File: src/rtl/fifo_drain_ctrl_pkg.sv
// Shared definitions for the FIFO read-side drain controller.
// Holds FIFO geometry, the controller state encoding and the skid-credit helper.
package fifo_drain_ctrl_pkg;

    localparam int unsigned FIFO_DW    = 8;
    localparam int unsigned FIFO_DEPTH = 16;
    localparam int unsigned SKID_DEPTH = 2;
    localparam int unsigned OCC_W      = 2;

    typedef enum logic [1:0] {
        ST_IDLE  = 2'd0,
        ST_RUN   = 2'd1,
        ST_FLUSH = 2'd2,
        ST_DONE  = 2'd3
    } drain_state_e;

    // A new read may issue only if the byte it returns still has a skid slot after this cycle's pop.
    function automatic logic skid_credit_ok(input logic [OCC_W-1:0] occ,
                                            input logic             inflight,
                                            input logic             pop);
        return (3'(occ) + 3'(inflight)) < (3'(SKID_DEPTH) + 3'(pop));
    endfunction

endpackage

File: src/rtl/fifo_drain_ctrl_skid.sv
// Two-entry FIFO-ordered skid buffer; head entry and valid are driven straight from flops.
module fifo_drain_ctrl_skid
    import fifo_drain_ctrl_pkg::*;
#(
    parameter int unsigned DW = FIFO_DW
) (
    input  logic             clk,
    input  logic             reset,
    input  logic             clear,
    input  logic             push,
    input  logic [DW-1:0]    push_data,
    input  logic             pop,
    output logic [OCC_W-1:0] occ,
    output logic             m_valid,
    output logic [DW-1:0]    m_data
);

    logic [OCC_W-1:0] occ_q, occ_d;
    logic [DW-1:0]    head_q, head_d;
    logic [DW-1:0]    tail_q, tail_d;
    logic             valid_q, valid_d;
    logic             pop_ok_c;

    assign pop_ok_c = pop && (occ_q != '0);

    always_comb begin
        occ_d  = occ_q;
        head_d = head_q;
        tail_d = tail_q;
        if (clear) begin
            occ_d = '0;
        end else begin
            case ({push, pop_ok_c})
                2'b10: begin
                    if (occ_q == '0) begin
                        head_d = push_data;
                    end else begin
                        tail_d = push_data;
                    end
                    if (occ_q != OCC_W'(SKID_DEPTH)) begin
                        occ_d = occ_q + OCC_W'(1);
                    end
                end
                2'b01: begin
                    head_d = tail_q;
                    occ_d  = occ_q - OCC_W'(1);
                end
                2'b11: begin
                    // Occupancy unchanged; the new byte lands behind whatever stays.
                    if (occ_q == OCC_W'(1)) begin
                        head_d = push_data;
                    end else begin
                        head_d = tail_q;
                        tail_d = push_data;
                    end
                end
                default: ;
            endcase
        end
        valid_d = (occ_d != '0);
    end

    always_ff @(posedge clk) begin
        if (reset) begin
            occ_q   <= '0;
            head_q  <= '0;
            tail_q  <= '0;
            valid_q <= 1'b0;
        end else begin
            occ_q   <= occ_d;
            head_q  <= head_d;
            tail_q  <= tail_d;
            valid_q <= valid_d;
        end
    end

    assign occ     = occ_q;
    assign m_valid = valid_q;
    assign m_data  = head_q;

endmodule

File: src/rtl/fifo_drain_ctrl.sv
// Drains a requested number of bytes from the synchronous FIFO onto a valid/ready stream,
// hiding the FIFO read latency behind a two-entry skid buffer.
module fifo_drain_ctrl
    import fifo_drain_ctrl_pkg::*;
#(
    parameter int unsigned DW = FIFO_DW,
    parameter int unsigned CW = 8
) (
    input  logic          clk,
    input  logic          reset,
    input  logic          start,
    input  logic [CW-1:0] burst_len,
    input  logic          abort,
    input  logic          fifo_empty,
    input  logic [DW-1:0] fifo_dout,
    output logic          fifo_rd_en,
    output logic          m_valid,
    output logic [DW-1:0] m_data,
    input  logic          m_ready,
    output logic          busy,
    output logic          done,
    output logic [CW-1:0] rd_count
);

    drain_state_e     state_q, state_d;
    logic [CW-1:0]    remaining_q, remaining_d;
    logic [CW-1:0]    rd_count_q, rd_count_d;
    logic             inflight_q, inflight_d;
    logic             busy_q, busy_d;
    logic             done_q, done_d;

    logic             rd_en_c;
    logic             pop_c;
    logic             push_c;
    logic             buf_clear_c;
    logic [OCC_W-1:0] occ;

    assign pop_c = m_valid && m_ready;

    always_comb begin
        state_d     = state_q;
        remaining_d = remaining_q;
        rd_count_d  = rd_count_q;
        inflight_d  = 1'b0;
        rd_en_c     = 1'b0;
        push_c      = inflight_q;
        buf_clear_c = 1'b0;

        if (pop_c) begin
            rd_count_d = rd_count_q + CW'(1);
        end

        if (abort) begin
            // Drop everything already read; bytes delivered so far stay counted.
            state_d     = ST_IDLE;
            remaining_d = '0;
            push_c      = 1'b0;
            buf_clear_c = 1'b1;
        end else begin
            case (state_q)
                ST_IDLE: begin
                    if (start) begin
                        rd_count_d = '0;
                        if (burst_len != '0) begin
                            state_d     = ST_RUN;
                            remaining_d = burst_len;
                        end else begin
                            state_d = ST_DONE;
                        end
                    end
                end
                ST_RUN: begin
                    rd_en_c = !reset && !fifo_empty && (remaining_q != '0) &&
                              skid_credit_ok(occ, inflight_q, pop_c);
                    if (rd_en_c) begin
                        remaining_d = remaining_q - CW'(1);
                        inflight_d  = 1'b1;
                        if (remaining_q == CW'(1)) begin
                            state_d = ST_FLUSH;
                        end
                    end
                end
                ST_FLUSH: begin
                    // Finish once the buffer is empty after this edge and nothing is in flight.
                    if (!inflight_q && ((occ == '0) || ((occ == OCC_W'(1)) && pop_c))) begin
                        state_d = ST_DONE;
                    end
                end
                ST_DONE: begin
                    state_d = ST_IDLE;
                end
                default: begin
                    state_d = ST_IDLE;
                end
            endcase
        end

        busy_d = (state_d == ST_RUN) || (state_d == ST_FLUSH);
        done_d = (state_d == ST_DONE);
    end

    always_ff @(posedge clk) begin
        if (reset) begin
            state_q     <= ST_IDLE;
            remaining_q <= '0;
            rd_count_q  <= '0;
            inflight_q  <= 1'b0;
            busy_q      <= 1'b0;
            done_q      <= 1'b0;
        end else begin
            state_q     <= state_d;
            remaining_q <= remaining_d;
            rd_count_q  <= rd_count_d;
            inflight_q  <= inflight_d;
            busy_q      <= busy_d;
            done_q      <= done_d;
        end
    end

    fifo_drain_ctrl_skid #(
        .DW (DW)
    ) u_skid (
        .clk       (clk),
        .reset     (reset),
        .clear     (buf_clear_c),
        .push      (push_c),
        .push_data (fifo_dout),
        .pop       (pop_c),
        .occ       (occ),
        .m_valid   (m_valid),
        .m_data    (m_data)
    );

    assign fifo_rd_en = rd_en_c;
    assign busy       = busy_q;
    assign done       = done_q;
    assign rd_count   = rd_count_q;

endmodule

File: config.mk
export PLATFORM = asap7
export DESIGN_NAME = fifo_drain_ctrl
export DESIGN_NICKNAME = d
export VERILOG_FILES = /design/src/rtl/fifo_drain_ctrl_pkg.sv /design/src/rtl/fifo_drain_ctrl_skid.sv /design/src/rtl/fifo_drain_ctrl.sv
export SDC_FILE = /design/constraint.sdc
export NUM_CORES = 1
export LEC_CHECK = 0
export BUFFER_PORTS_ARGS = -buffer_cell BUFx4_ASAP7_75t_R
export CORE_AREA = 2.5 2.5 8.6 14.7
export CORNER = BC
export DETAILED_ROUTE_END_ITERATION = 10
export DIE_AREA = 0 0 11.1 17.2
export GPL_ROUTABILITY_DRIVEN = 0
export PLACE_DENSITY_LB_ADDON = 0.08
export SLEW_MARGIN = 20
export SYNTH_ARGS = -nofsm -noshare
export SYNTH_HDL_FRONTEND = slang
export SYNTH_SLANG_ARGS = --single-unit
export TNS_END_PERCENT = 20
File: constraint.sdc
# times in ps, capacitances in fF
create_clock -name clk -period 220 [get_ports clk]
set_input_delay 33 -clock clk [delete_from_list [all_inputs] [get_ports clk]]
set_output_delay 33 -clock clk [all_outputs]
set_load 0.5 [all_outputs]
File: asap7_excerpts/config.mk
# Some lines of asap7/config.mk
# A value set with ?= is a default, which the design's own settings replace.
export DONT_USE_CELLS          = *x1p*_ASAP7* *xp*_ASAP7*
export DONT_USE_CELLS          += SDF* ICG*
export PLACE_DENSITY ?= 0.60
export MIN_ROUTING_LAYER       ?= M2
export MIN_CLK_ROUTING_LAYER   ?= M4
export MAX_ROUTING_LAYER       ?= M7
File: asap7_excerpts/tech.lef
# Some lines of asap7/lef/asap7_tech_1x_201209.lef
LAYER M1
  TYPE ROUTING ;
  DIRECTION VERTICAL ;
  PITCH 0.036 ;
  WIDTH 0.018 ;
END M1
LAYER M2
  TYPE ROUTING ;
  DIRECTION HORIZONTAL ;
  WIDTH 0.018 ;
  PITCH 0.045 0.036 ;
END M2
LAYER M3
  TYPE ROUTING ;
  DIRECTION VERTICAL ;
  PITCH 0.036 ;
  WIDTH 0.018 ;
END M3
LAYER M4
  TYPE ROUTING ;
  DIRECTION HORIZONTAL ;
  PITCH 0.048 ;
  WIDTH 0.024 ;
END M4
LAYER M5
  TYPE ROUTING ;
  DIRECTION VERTICAL ;
  PITCH 0.048 ;
  WIDTH 0.024 ;
END M5
LAYER M6
  TYPE ROUTING ;
  DIRECTION HORIZONTAL ;
  PITCH 0.064 ;
  WIDTH 0.032 ;
END M6
LAYER M7
  TYPE ROUTING ;
  DIRECTION VERTICAL ;
  PITCH 0.064 ;
  WIDTH 0.032 ;
  TYPE ROUTING ;
  DIRECTION VERTICAL ;
END M7
# Some lines of asap7/lef/asap7sc7p5t_28_R_1x_220121a.lef
SITE asap7sc7p5t
  CLASS CORE ;
  SIZE 0.054 BY 0.270 ;
END asap7sc7p5t
File: asap7_excerpts/setRC.tcl
# Some lines of asap7/setRC.tcl
# Resistance in kohm and capacitance in fF, per um of wire. Final timing uses extracted values instead.
set_layer_rc -layer M2 -resistance 4.62311E-02 -capacitance 1.84542E-01
set_layer_rc -layer M3 -resistance 3.63251E-02 -capacitance 1.53955E-01
set_layer_rc -layer M4 -resistance 2.03083E-02 -capacitance 1.89434E-01
set_layer_rc -layer M5 -resistance 1.93005E-02 -capacitance 1.71593E-01
set_layer_rc -layer M6 -resistance 1.18619E-02 -capacitance 1.76146E-01
set_layer_rc -layer M7 -resistance 1.25311E-02 -capacitance 1.47030E-01
set_wire_rc -signal -resistance 3.23151E-02 -capacitance 1.73323E-01
set_wire_rc -clock -resistance 5.13971E-02 -capacitance 1.44549E-01
File: asap7_excerpts/cells.lib
/* Excerpt of the cell library that the flow read, with its values unchanged. Cells: for some kinds
   of gate, the type with the most instances after synthesis (run 1). Some cells of the worst setup
   path after layout (run 1) are included. Delay tables are given for some arcs of that path, cut to
   the rows and columns near its slews and loads. Further tables are examples, with their first few
   index points only. Units and nominal conditions, the same in each file, are given once. Other
   cells, attributes and tables are omitted. */
/* asap7/lib/NLDM/asap7sc7p5t_INVBUF_RVT_FF_nldm_220122.lib.gz */
library (asap7sc7p5t_INVBUF_RVT_FF_nldm_211120) {
  delay_model : table_lookup;
  capacitive_load_unit (1,ff);
  leakage_power_unit : "1pW";
  time_unit : "1ps";
  voltage_unit : "1V";
  nom_temperature : 0;
  nom_voltage : 0.77;
  operating_conditions (PVT_0P77V_0C) {
    process : 1;
    temperature : 0;
    voltage : 0.77;
  }
  lu_table_template (delay_template_7x7_x1) {
    variable_1 : input_net_transition;
    variable_2 : total_output_net_capacitance;
  }
  cell (BUFx4f_ASAP7_75t_R) {
    area : 0.11664;
    pin (Y) {
      direction : output;
      function : "A";
      max_capacitance : 184.32;
      timing () {
        related_pin : "A";
        timing_sense : positive_unate;
        timing_type : combinational;
        cell_rise (delay_template_7x7_x1) {
          index_1 ("5, 10, 20");
          index_2 ("2.88, 5.76, 11.52");
          values ( \
            "12.3425, 14.6753, 18.7598", \
            "13.8758, 16.171, 20.2855", \
            "16.5135, 18.815, 22.9114" \
          );
        }
      }
    }
    pin (A) {
      direction : input;
      capacitance : 1.08995;
    }
  }
  cell (INVx1_ASAP7_75t_R) {
    area : 0.04374;
    leakage_power () {
      value : 32.6162;
    }
    pin (Y) {
      direction : output;
      function : "!A";
      max_capacitance : 46.08;
    }
    pin (A) {
      direction : input;
      capacitance : 0.683716;
    }
  }
}
/* asap7/lib/NLDM/asap7sc7p5t_OA_RVT_FF_nldm_211120.lib.gz */
library (asap7sc7p5t_OA_RVT_FF_nldm_211120) {
  lu_table_template (delay_template_7x7_x1) {
    variable_1 : input_net_transition;
    variable_2 : total_output_net_capacitance;
  }
  cell (OA211x2_ASAP7_75t_R) {
    area : 0.11664;
    leakage_power () {
      value : 109.87;
    }
    pin (Y) {
      direction : output;
      function : "(A1 * B * C) + (A2 * B * C)";
      max_capacitance : 92.16;
    }
    pin (A1) {
      direction : input;
      capacitance : 0.541166;
    }
    pin (A2) {
      direction : input;
      capacitance : 0.570419;
    }
    pin (B) {
      direction : input;
      capacitance : 0.437017;
    }
    pin (C) {
      direction : input;
      capacitance : 0.447261;
    }
  }
  cell (OA31x2_ASAP7_75t_R) {
    area : 0.2187;
    pin (Y) {
      direction : output;
      function : "(A1 * B1) + (A2 * B1) + (A3 * B1)";
      max_capacitance : 92.16;
      timing () {
        related_pin : "A3";
        timing_sense : positive_unate;
        timing_type : combinational;
        cell_fall (delay_template_7x7_x1) {
          index_1 ("5, 10");
          index_2 ("1.44, 2.88");
          values ( \
            "16.5854, 19.1138", \
            "17.837, 20.3607" \
          );
        }
      }
    }
    pin (A1) {
      direction : input;
      capacitance : 0.976859;
    }
    pin (A2) {
      direction : input;
      capacitance : 0.981166;
    }
    pin (A3) {
      direction : input;
      capacitance : 1.15869;
    }
    pin (B1) {
      direction : input;
      capacitance : 0.556164;
    }
  }
}
/* asap7/lib/NLDM/asap7sc7p5t_SIMPLE_RVT_FF_nldm_211120.lib.gz */
library (asap7sc7p5t_SIMPLE_RVT_FF_nldm_250407) {
  lu_table_template (delay_template_7x7) {
    variable_1 : input_net_transition;
    variable_2 : total_output_net_capacitance;
  }
  cell (NAND2x1_ASAP7_75t_R) {
    area : 0.08748;
    cell_leakage_power : 73.0228;
    leakage_power () {
      value : 73.0228;
    }
    pin (Y) {
      direction : output;
      function : "(!A) + (!B)";
      max_capacitance : 46.08;
      timing () {
        related_pin : "B";
        timing_sense : negative_unate;
        timing_type : combinational;
        cell_fall (delay_template_7x7) {
          index_1 ("5, 10");
          index_2 ("0.72, 1.44");
          values ( \
            "5.07962, 6.60964", \
            "6.2146, 8.04685" \
          );
        }
      }
    }
    pin (A) {
      direction : input;
      capacitance : 1.07898;
    }
    pin (B) {
      direction : input;
      capacitance : 1.08055;
    }
  }
  cell (NOR2x1_ASAP7_75t_R) {
    area : 0.08748;
    pin (Y) {
      direction : output;
      function : "(!A * !B)";
      max_capacitance : 46.08;
      timing () {
        related_pin : "B";
        timing_sense : negative_unate;
        timing_type : combinational;
        cell_rise (delay_template_7x7) {
          index_1 ("10, 20");
          index_2 ("0.72, 1.44");
          values ( \
            "7.35075, 9.4301", \
            "9.11875, 11.9025" \
          );
        }
      }
    }
    pin (A) {
      direction : input;
      capacitance : 1.08944;
    }
    pin (B) {
      direction : input;
      capacitance : 1.10419;
    }
  }
  cell (OR5x2_ASAP7_75t_R) {
    area : 0.13122;
    pin (Y) {
      direction : output;
      function : "(A) + (B) + (C) + (D) + (E)";
      max_capacitance : 92.16;
      timing () {
        related_pin : "B";
        timing_sense : positive_unate;
        timing_type : combinational;
        cell_fall (delay_template_7x7) {
          index_1 ("5, 10, 20");
          index_2 ("1.44, 2.88");
          values ( \
            "34.8463, 38.4252", \
            "35.8389, 39.4193", \
            "37.9068, 41.4864" \
          );
        }
      }
    }
    pin (A) {
      direction : input;
      capacitance : 0.567263;
    }
    pin (B) {
      direction : input;
      capacitance : 0.522543;
    }
    pin (C) {
      direction : input;
      capacitance : 0.520554;
    }
    pin (D) {
      direction : input;
      capacitance : 0.52043;
    }
    pin (E) {
      direction : input;
      capacitance : 0.562403;
    }
  }
}
/* asap7/lib/NLDM/asap7sc7p5t_SEQ_RVT_FF_nldm_220123.lib */
library (asap7sc7p5t_SEQ_RVT_FF_nldm_220123) {
  power_lut_template (passive_power_template_7x1) {
    variable_1 : input_transition_time;
  }
  cell (DFFHQNx1_ASAP7_75t_R) {
    area : 0.2916;
    leakage_power () {
      value : 150.698;
    }
    pin (QN) {
      direction : output;
      function : "IQN";
      max_capacitance : 46.08;
    }
    pin (CLK) {
      direction : input;
      capacitance : 0.52201;
      internal_power () {
        when : "(!D * !QN)";
        fall_power (passive_power_template_7x1) {
          index_1 ("5, 10, 20");
          values ( \
            "0.729938, 0.724046, 0.718802" \
          );
        }
      }
    }
    pin (D) {
      direction : input;
      capacitance : 0.62135;
    }
    ff (IQN,IQNN) {
      clocked_on : "CLK";
      next_state : "!D";
    }
  }
}
==> The excerpt's cells in the synthesized netlist (run 1) <==
{ "synth_cell_usage": {"columns": ["cell", "n", "total_area_um2"], "rows": [
  ["DFFHQNx1", 40, 11.664],
  ["INVx1", 39, 1.706],
  ["NAND2x1", 26, 2.274],
  ["OA211x2", 22, 2.566],
  ["NOR2x1", 12, 1.050],
  ["OA31x2", 1, 0.219],
  ["types not in the excerpt (25)", 121, 12.335],
  ["all cells", 261, 31.814]
]} }

==> Worst setup path after layout (run 1), arc by arc <==
Loads are pin plus wire capacitance. Wire resistance can move a delay away from a plain table lookup.
{ "layout_path_start": {"kind": "register to output", "launch_clock_arrival_ps": 42.3} }
{ "layout_arcs": {"columns": ["cell", "pins", "edge_in_out", "wire_delay_in_ps", "input_slew_ps", "fanout", "load_cap_fF", "cell_delay_ps"], "rows": [
  ["DFFHQNx1", "CLK->QN", "rise->rise", 0.0, 18.4, 2, 2.88, 46.2],
  ["BUFx3", "A->Y", "rise->rise", 0.1, 26.1, 2, 1.95, 17.5],
  ["NAND2x1", "B->Y", "rise->fall", 0.1, 7.8, 1, 1.31, 7.1],
  ["OA31x2", "A3->Y", "fall->fall", 0.1, 9.2, 2, 1.52, 17.7],
  ["OR5x2", "B->Y", "fall->fall", 0.2, 9.9, 2, 2.41, 38.1],
  ["NOR2x1", "B->Y", "fall->rise", 0.3, 16.6, 1, 1.26, 10.4],
  ["BUFx4f", "A->Y", "rise->rise", 0.1, 13.3, 1, 0.91, 13.2]
]} }
{ "layout_capture": {"arrival_ps": 193.5, "t_required_ps": 187.0, "setup_slack_ps": -6.5} }

==> results.md, run 1 <==
### Placement
- count of input and output buffers: 41
- HPWL after detailed placement: 592 um

### Pwr
- leakage power summed over all cells: 27.0 nW
- Worst VDD drop: 0.00461 V
- pwr dens: 14900 nW/um^2

### Setup path
- Worst setup endpoint: fifo_rd_en
- worst reg2reg setup slack: 9 ps
- number of cells on the critical path: 6
- CP cell instances: BUFx3 > NAND2x1 > OA31x2 > OR5x2 > NOR2x1 > BUFx4f
- capture point of the worst reg-to-reg path: remaining_q[4]$_SDFFE_PP0P_
- kind of cell adding the most delay to the critical path: simple AND/OR/NAND/NOR gates
- critical path's largest stage delay: 46 ps
- maximum fanout count along the critical path: 2
- Critical Path Start: inflight_q$_SDFF_PP0_
- standard cell with the maximum stage delay on the critical path: DFFHQNx1_ASAP7_75t_R
- element type at the critical path start: flop
- r2r startpoint: inflight_q$_SDFF_PP0_
- worst endpoint required time: 187 ps
- Crit Path Class: reg -> out
- arrival time reported for the critical path endpoint: 193 ps
- category of the worst setup path capture point: primary output
- depth of the worst register-to-register path: 8
- crit path buf inv count: 2

### Global route
- largest net degree at the start of global routing: 17
- total global routing track utilization: 4.70%
- wire length of the first global-routing pass: 1140 um
- number of global-route vias before repair: 2289
- GRT Residual Overflow: 0

### Final layout
- share of layout cells above drive strength 1: 41.4%
- Antenna Cells: 0
- layout-stage area growth over the synthesis result: 28.5%
- number of filler cells placed in the layout: 406
- final net count: 342

### Die
- die outline height: 17.2 um
- row count: 44
- initial core utilization: 44.3%
- core region area: 71.9 um^2
- I/O pin cnt: 42
- Die ar.: 191 um^2
- die boundary width: 11.1 um

### Timing
- smallest setup slack after layout: -6.48 ps
- smallest hold slack: 5.34 ps
- final-report hold violation count: 0
- RSZ-0062 raised after global routing: true
- f_max: 4420 MHz
- Fin Setup TNS: -6.48 ps
- final critical-path required period: 226 ps
- fin. max-slew vios: 0
- share of the clock period used by the worst path: 103%
- Worst Max-Slew Pin Slew: 95.3 ps
- Layout Skew: 2.08 ps
- worst slew slack as a fraction of its limit: 70.2%
- number of endpoints failing setup at the final stage: 1

### Detailed routing
- final routed DRC violation total: 0
- Total Routed Length: 728 um
- M3 Wirelength: 410 um
- Via-to-Cell Ratio: 5.88
- M2 wire length: 227 um
- antenna viol nets, final: 0
- Initial DRC Count: 83
- via count: 2404
- total M4 wirelength after detailed routing: 56 um
- Routed WL per cell: 1.78 um
- number of optimization iterations in the first detailed-route pass: 2

### Clocking
- buffers from clock root to sink, at most: 2
- number of clock buffers inserted by TritonCTS: 5
- Num Clock Sinks: 40
- Clock H-tree levels: 2
- clock slew seen by the registers of the worst setup and hold paths: 18 ps
- Post-CTS Hold Buffers: 0
- insertion delay of the later-clocked pin in the worst-skew pair: 43 ps
- CTS tree: built
- clock root buffer: BUFx4_ASAP7_75t_R

### Synthesis
- Primary FF master, synth: DFFHQNx1_ASAP7_75t_R
- Yosys reg bits: 40
- cell type with the largest total area after synthesis: DFFHQNx1_ASAP7_75t_R
- Post-synth ARST share: 0%
- cell types occupying the most area after synthesis: DFFHQNx1_ASAP7_75t_R (37%), OA211x2_ASAP7_75t_R (8.1%), NAND2x1_ASAP7_75t_R (7.1%)
- register area share after synthesis: 36.7%
- Post-Syn Nets: 283
- Yosys Warn Count: 1
- commonest cells in the netlist: DFFHQNx1_ASAP7_75t_R (40), INVx1_ASAP7_75t_R (39), NAND2x1_ASAP7_75t_R (26)
- Post-Synthesis Cells: 261
- most frequent cell after synthesis: DFFHQNx1_ASAP7_75t_R
- top-area cell type share of the netlist area: 36.7%
- number of different library cells in the post-synthesis netlist: 31
- mapped cell area: 31.8 um^2
- Mapped Avg Cell Area: 0.122 um^2

### Worst hold path
- worst hold path class: in -> reg
- launch point of the worst hold path: abort

### Status
- status: complete, but fails checks
- violations in the final reports: setup timing

### Flow run
- number of max-cap violations: 0

==> registers in the layout, indices dropped and copies added (netlist names) <==
| register | flops |
|---|---|
| busy | 1 |
| done | 1 |
| inflight_q | 1 |
| rd_count | 8 |
| remaining_q | 8 |
| state_q | 2 |
| u_skid.m_data | 8 |
| u_skid.m_valid | 1 |
| u_skid.occ | 2 |
| u_skid.tail_q | 8 |
==> cell usage in the layout, fill, tap and decap left out, types with 2 or more instances in the layout <==
cell type             instances
INVx3_ASAP7_75t_R             2
AND5x1_ASAP7_75t_R            3
INVx1_ASAP7_75t_R            39
XNOR2x2_ASAP7_75t_R           3
AND3x1_ASAP7_75t_R           12
INVx2_ASAP7_75t_R             2
BUFx4_ASAP7_75t_R            45
NOR2x1_ASAP7_75t_R           12
OR4x1_ASAP7_75t_R             2
OR3x1_ASAP7_75t_R             7
OR5x1_ASAP7_75t_R             3
AOI221x1_ASAP7_75t_R          2
NAND2x1_ASAP7_75t_R          26
OA211x2_ASAP7_75t_R          22
AO22x1_ASAP7_75t_R            2
AO21x1_ASAP7_75t_R           20
NAND2x2_ASAP7_75t_R           2
OR2x2_ASAP7_75t_R             4
BUFx3_ASAP7_75t_R            21
OAI21x1_ASAP7_75t_R           5
DFFHQNx1_ASAP7_75t_R         39
AOI21x1_ASAP7_75t_R           3
AND4x1_ASAP7_75t_R            5
AND2x2_ASAP7_75t_R           10
OA21x2_ASAP7_75t_R           14
AO32x1_ASAP7_75t_R            6
==> cell type report <==
cell class                 instances  area, um^2  share of cell area [%]
timing repair buffer              63        6.18                    15.1
inverter                          42        1.90                    4.64
tap                               88        2.57                    6.28
multi-input combinational        168        17.3                    42.3
clock buffer                       7        1.18                    2.89
sequential                        40        11.7                    28.6
clock inverter                     1      0.0729                   0.178
==> routing by layer <==
layer  global-route usage [%]  up-vias  share of wire (%)
M7                          0        -                  0
M4                       2.22       29                7.7
M2                       7.34     1264                 31
M1                          -     1020                  -
M3                       11.1       91                 56
M5                       1.90        0                4.7
M6                          0        0                  0
==> logic make-up (layout without fill, tap and decap cells) <==
logic type	after synthesis	count (layout)	synth area share [%]
AND/OR/NAND/NOR	88	88	25.8
buffers and inverters	53	113	9.03
XOR/XNOR	4	4	2.02
AO/OA/AOI/OAI	76	76	26.5
flip-flops	40	40	36.7
==> how the worst min path moves through the flow <==
| stage | endpoint | slack (ps) | depth (start not counted) |
|---|---|---|---|
| 3_5_place_dp | rd_count[1]$_SDFF_PP0_ | 49 | 2 |
| 6_report | inflight_q$_SDFF_PP0_ | 5 | 2 |
| 5_1_grt | inflight_q$_SDFF_PP0_ | 4 | 2 |
| 2_1_floorplan | inflight_q$_SDFF_PP0_ | 29 | 1 |
| 3_3_place_gp | rd_count[6]$_SDFF_PP0_ | 49 | 2 |
| 4_1_cts | inflight_q$_SDFF_PP0_ | 4 | 2 |
==> worst reg2reg max path, stage by stage, from the launching register on <==
cell	delay (ps)
DFFHQNx1_ASAP7_75t_R	46
BUFx3_ASAP7_75t_R	18
NAND2x1_ASAP7_75t_R	7
OA31x2_ASAP7_75t_R	18
OR5x2_ASAP7_75t_R	38
BUFx3_ASAP7_75t_R	15
BUFx3_ASAP7_75t_R	18
NAND2x2_ASAP7_75t_R	22
AO32x1_ASAP7_75t_R	21
==> what timing repair did <==
action	CTS	global route
pin swaps	3	1
resized for setup	3	0
setup buffers	8	1
setup endpoints to repair	1	1
==> per-stage QoR <==
stage | instance area (um^2) | power [mW] | utilization (%) | setup WS [ps] | instances
after global placement | 38.7 | 0.371 | 53.9 | 3.06 | 392
after detailed placement | 38.7 | 0.371 | 53.9 | 2.09 | 392
after floorplan | 31.8 | 0.343 | - | 27.3 | 261
after global routing | 40.9 | 0.624 | 56.9 | -11.9 | 409
final | 40.9 | 0.608 | 56.9 | -6.48 | 409
after CTS | 40.8 | 0.611 | 56.8 | -8.10 | 408
==> where the power goes <==
part	switching [mW]	internal, mW
Sequential	0.00277	0.277
Clock	0.100	0.148
Combinational	0.0367	0.0440
(Power assumes the default switching activity.)
==> inputs of run 2 (changes only) <==
PLACE_DENSITY = 0.69   (was not set)
PLACE_DENSITY_LB_ADDON = not set   (was 0.08)
==> results.md, run 2 (same netlist as run 1, synthesis figures left out) <==
### Global route
- GRT Residual Overflow: 0
- total global routing track utilization: 4.52%
- largest net degree at the start of global routing: 17
- wire length of the first global-routing pass: 1110 um
- number of global-route vias before repair: 2421

### Final layout
- number of filler cells placed in the layout: 398
- area of the multi-input gates: 17.3 um^2
- utilization after layout: 56.2%
- commonest cells after routing, fill and taps aside: BUFx4_ASAP7_75t_R (45), INVx1_ASAP7_75t_R (39), DFFHQNx1_ASAP7_75t_R (38)
- share of layout cells above drive strength 1: 41.7%
- most frequent standard cell in the layout excluding fill and tap cells: BUFx4_ASAP7_75t_R
- Antenna Cells: 0
- Finished Layout Cells: 409
- Sequential Area: 11.7 um^2
- layout-stage area growth over the synthesis result: 26.9%
- final net count: 343

### Pwr
- sequential fraction of design power: 54.3%
- switching part of the total power: 26.1%
- leakage power summed over all cells: 26.5 nW
- switching pwr: 0.135 mW
- portion of total power attributed to the clock network: 29.9%
- combinational power share: 15.8%
- Worst VDD drop: 0.00379 V
- total internal power: 0.381 mW
- pwr dens: 12800 nW/um^2

### Setup path
- critical path's largest stage delay: 48 ps
- category of the worst setup path capture point: primary output
- worst endpoint required time: 187 ps
- maximum fanout count along the critical path: 5
- Crit Path Class: reg -> out
- standard cell with the maximum stage delay on the critical path: DFFHQNx1_ASAP7_75t_R
- CP cell instances: AND4x1 > AND2x2 > OR5x1 > NOR2x2 > BUFx6f
- arrival time reported for the critical path endpoint: 189 ps
- element type at the critical path start: flop

### Die
- die outline height: 17.2 um
- Die ar.: 191 um^2
- I/O pin cnt: 42
- core region area: 71.9 um^2
- row count: 44
- initial core utilization: 44.3%
- die boundary width: 11.1 um

### Timing
- final critical-path required period: 222 ps
- Fin Setup TNS: -2.30 ps
- final-report hold violation count: 0
- Layout Skew: 2.79 ps
- f_max: 4500 MHz
- smallest setup slack after layout: -2.30 ps
- worst slew slack as a fraction of its limit: 70.0%
- number of endpoints failing setup at the final stage: 1
- Worst Max-Slew Pin Slew: 96.1 ps
- share of the clock period used by the worst path: 101%
- fin. max-slew vios: 0
- RSZ-0062 raised after global routing: true

### Placement
- Cells after DPL: 391
- HPWL after detailed placement: 557 um
- count of input and output buffers: 41

### Detailed routing
- final routed DRC violation total: 0
- number of optimization iterations in the first detailed-route pass: 4
- via count: 2488
- antenna viol nets, final: 0
- Via-to-Cell Ratio: 6.08
- Routed WL per cell: 1.74 um
- Total Routed Length: 710 um
- Initial DRC Count: 50

### Clocking
- insertion delay of the later-clocked pin in the worst-skew pair: 43 ps
- Num Clock Sinks: 40
- clock slew seen by the registers of the worst setup and hold paths: 17 ps
- CTS tree: built
- Post-CTS Hold Buffers: 0
- Clock H-tree levels: 2
- clock root buffer: BUFx4_ASAP7_75t_R
- buffers from clock root to sink, at most: 2
- number of clock buffers inserted by TritonCTS: 5

### Worst hold path
- worst hold path class: in -> reg

### Status
- status: complete, but fails checks
- violations in the final reports: setup timing

### Flow run
- number of max-cap violations: 0

==> run 2: changes by cell type in the layout (fill, tap and decap cells not counted), sizes merged <==
cell / before / now
BUF: 70 / 69
INV: 43 / 44
==> run 2: final cells by class <==
cell class              instances  area share [%]
inverters                      42            4.69
clock buffers                   5            1.26
multi-input cells             168            42.9
flip-flops and latches         40            29.0
well taps                      88            6.35
repair buffers                 64            15.5
clock inverters                 2           0.361
==> run 2: per-stage QoR <==
step	hold WS [ps]	worst slack [ps]	power, mW	instance area, um^2
global placement	47.3	14.2	0.368	38.6
detailed placement	47.6	12.9	0.368	38.6
CTS	7.60	-11.4	0.515	40.2
finish	8.03	-2.30	0.516	40.4
floorplan	29.4	27.3	0.343	31.8
global route	7.91	-6.78	0.528	40.4
==> run 2: worst paths after layout <==
check	start	slack, ps	cells past startpoint	end
hold / removal	abort	8	2	inflight_q$_SDFF_PP0_
setup / recovery	remaining_q[2]$_SDFFE_PP0P_	-2	5	fifo_rd_en
setup reg to reg	u_skid.occ[0]$_SDFF_PP0_	10	7	remaining_q[0]$_SDFFE_PP0P_
hold reg to reg	rd_count[1]$_SDFF_PP0_	48	2	rd_count[1]$_SDFF_PP0_
==> run 2: layer usage <==
metal	part of all wire (%)	vias to the layer above	wire length, um	track usage [%]
M1	-	1021	-	-
M2	33	1322	232	7.56
M3	55	119	390	10.3
M4	8.3	26	59	2.09
M5	3.8	0	27	1.71
M6	0	0	0	0
M7	0	-	0	0
==> run 2: critical path: cells and delay by family (launching register included) <==
kind                   cells  cell delay, ps
buffers and inverters      1              12
DFF                        1              48
and+or+nand+nor            4              86
==> run 2: timing repair <==
| item | CTS | global route |
|---|---|---|
| resized for setup | 6 | 0 |
| pin swaps | 2 | 4 |
| setup buffers | 8 | 4 |
| setup endpoints to repair | 1 | 1 |
| endpoints found under the hold margin | 0 | 0 |
==> run 2: power groups by stage <==
stage	logic [mW]	registers, mW	clock network, mW
6_report	0.0813	0.280	0.154
5_1_grt	0.0843	0.280	0.164
4_1_cts	0.0794	0.280	0.156
3_5_place_dp	0.0774	0.291	0
3_3_place_gp	0.0772	0.291	0
2_1_floorplan	0.0519	0.291	0
==> inputs of run 3 (changes only) <==
CORE_AREA = 2.5 2.5 9 15.5   (was 2.5 2.5 8.6 14.7)
DIE_AREA = 0 0 11.5 18   (was 0 0 11.1 17.2)
PLACE_DENSITY = 0.63   (was 0.69)
SKIP_CTS_REPAIR_TIMING = 1   (was not set)
==> results.md, run 3 (same netlist as run 1, synthesis figures left out) <==
### Timing
- final-report hold violation count: 0
- worst slew slack as a fraction of its limit: 69.6%
- Fin Setup TNS: -18.5 ps
- smallest setup slack after layout: -18.5 ps
- fin. max-slew vios: 0
- number of endpoints failing setup at the final stage: 1
- smallest hold slack: 7.10 ps
- share of the clock period used by the worst path: 108%
- Worst Max-Slew Pin Slew: 97.2 ps
- RSZ-0062 raised after global routing: true
- f_max: 4190 MHz
- Layout Skew: 2.19 ps
- final critical-path required period: 238 ps

### Final layout
- Finished Layout Cells: 415
- share of layout cells above drive strength 1: 41.7%
- Final Cell Area: 40.8 um^2
- final net count: 342
- layout-stage area growth over the synthesis result: 28.4%
- commonest cells after routing, fill and taps aside: BUFx4_ASAP7_75t_R (45), INVx1_ASAP7_75t_R (39), DFFHQNx1_ASAP7_75t_R (38)
- utilization after layout: 50.1%
- most frequent standard cell in the layout excluding fill and tap cells: BUFx4_ASAP7_75t_R
- Antenna Cells: 0

### Die
- initial core utilization: 39.0%
- core region area: 81.5 um^2
- Die ar.: 207 um^2
- die outline height: 18 um
- I/O pin cnt: 42
- row count: 47
- die boundary width: 11.5 um

### Clocking
- Clock H-tree levels: 2
- number of clock buffers inserted by TritonCTS: 5
- CTS tree: built
- clock slew seen by the registers of the worst setup and hold paths: 17 ps
- insertion delay of the later-clocked pin in the worst-skew pair: 42 ps
- buffers from clock root to sink, at most: 2
- Num Clock Sinks: 40
- clock root buffer: BUFx4_ASAP7_75t_R

### Placement
- HPWL after detailed placement: 580 um
- Cells after DPL: 400
- count of input and output buffers: 41
- placed standard-cell area: 39.1 um^2
- Setup WS pre-CTS: 4.04 ps

### Setup path
- element type at the critical path start: flop
- arrival time reported for the critical path endpoint: 205 ps
- Crit Path Class: reg -> out
- number of cells on the critical path: 5
- kind of cell adding the most delay to the critical path: simple AND/OR/NAND/NOR gates
- maximum fanout count along the critical path: 6
- CP cell instances: INVx2 > OA211x2 > OR5x2 > NOR2x1 > BUFx4f
- worst endpoint required time: 187 ps
- critical path's largest stage delay: 51 ps
- standard cell with the maximum stage delay on the critical path: DFFHQNx2_ASAP7_75t_R
- category of the worst setup path capture point: primary output
- depth of the worst register-to-register path: 6
- crit path buf inv count: 2

### Global route
- wire length of the first global-routing pass: 1140 um
- total global routing track utilization: 4.23%
- number of global-route vias before repair: 2353
- GRT Residual Overflow: 0
- largest net degree at the start of global routing: 17

### Pwr
- Worst VDD drop: 0.00405 V
- leakage power summed over all cells: 26.8 nW
- pwr dens: 14200 nW/um^2
- Overall Power: 0.581 mW

### Detailed routing
- M3 Wirelength: 400 um
- number of optimization iterations in the first detailed-route pass: 2
- Routed WL per cell: 1.74 um
- Via-to-Cell Ratio: 5.98
- via count: 2480
- total M4 wirelength after detailed routing: 52 um
- M2 wire length: 246 um
- antenna viol nets, final: 0
- Initial DRC Count: 59
- Total Routed Length: 723 um
- final routed DRC violation total: 0

### Status
- violations in the final reports: setup timing
- status: complete, but fails checks

### Worst hold path
- number of instances on the worst hold path: 2
- worst hold path class: in -> reg

### Flow run
- number of max-cap violations: 0

run 3: cell types whose count changed in the layout (fill, tap and decap cells not counted), sizes merged:
cell / before / now
BUF: 69 / 71
INV: 44 / 42
run 3: layout make-up:
class | count | area [um^2]
fillers | 443 | 40.7
multi-input cells | 168 | 17.3
flip-flops and latches | 40 | 11.7
repair buffers | 63 | 6.12
well taps | 94 | 2.74
inverters | 42 | 1.90
clock buffers | 8 | 1.09
run 3: worst paths after layout:
check,start,endpoint,slack [ps]
max,u_skid.occ[0]$_SDFF_PP0_,fifo_rd_en,-18
min,abort,inflight_q$_SDFF_PP0_,7
min reg2reg,rd_count[1]$_SDFF_PP0_,rd_count[1]$_SDFF_PP0_,48
max reg2reg,u_skid.occ[0]$_SDFF_PP0_,remaining_q[1]$_SDFFE_PP0P_,18
run 3: report_power, final:
| group | total, mW | switching, mW | internal, mW |
|---|---|---|---|
| registers | 0.280 | 0.00268 | 0.277 |
| clock network | 0.220 | 0.0935 | 0.126 |
| logic | 0.0804 | 0.0372 | 0.0432 |
| total | 0.581 | 0.133 | 0.447 |
run 3: worst register-to-register path, delay by kind of cell, from the launching register on:
kind | cells | stage delay [ps]
AO/OA/AOI/OAI | 3 | 74
flip-flops | 1 | 51
AND/OR/NAND/NOR | 1 | 48
buffers and inverters | 2 | 30
run 3: layer usage:
metal | share of wire (%) | track usage [%]
M2 | 34 | 7.32
M3 | 55 | 9.88
M4 | 7.2 | 1.66
M5 | 3.3 | 1.43
M6 | 0 | 0
M7 | 0 | 0
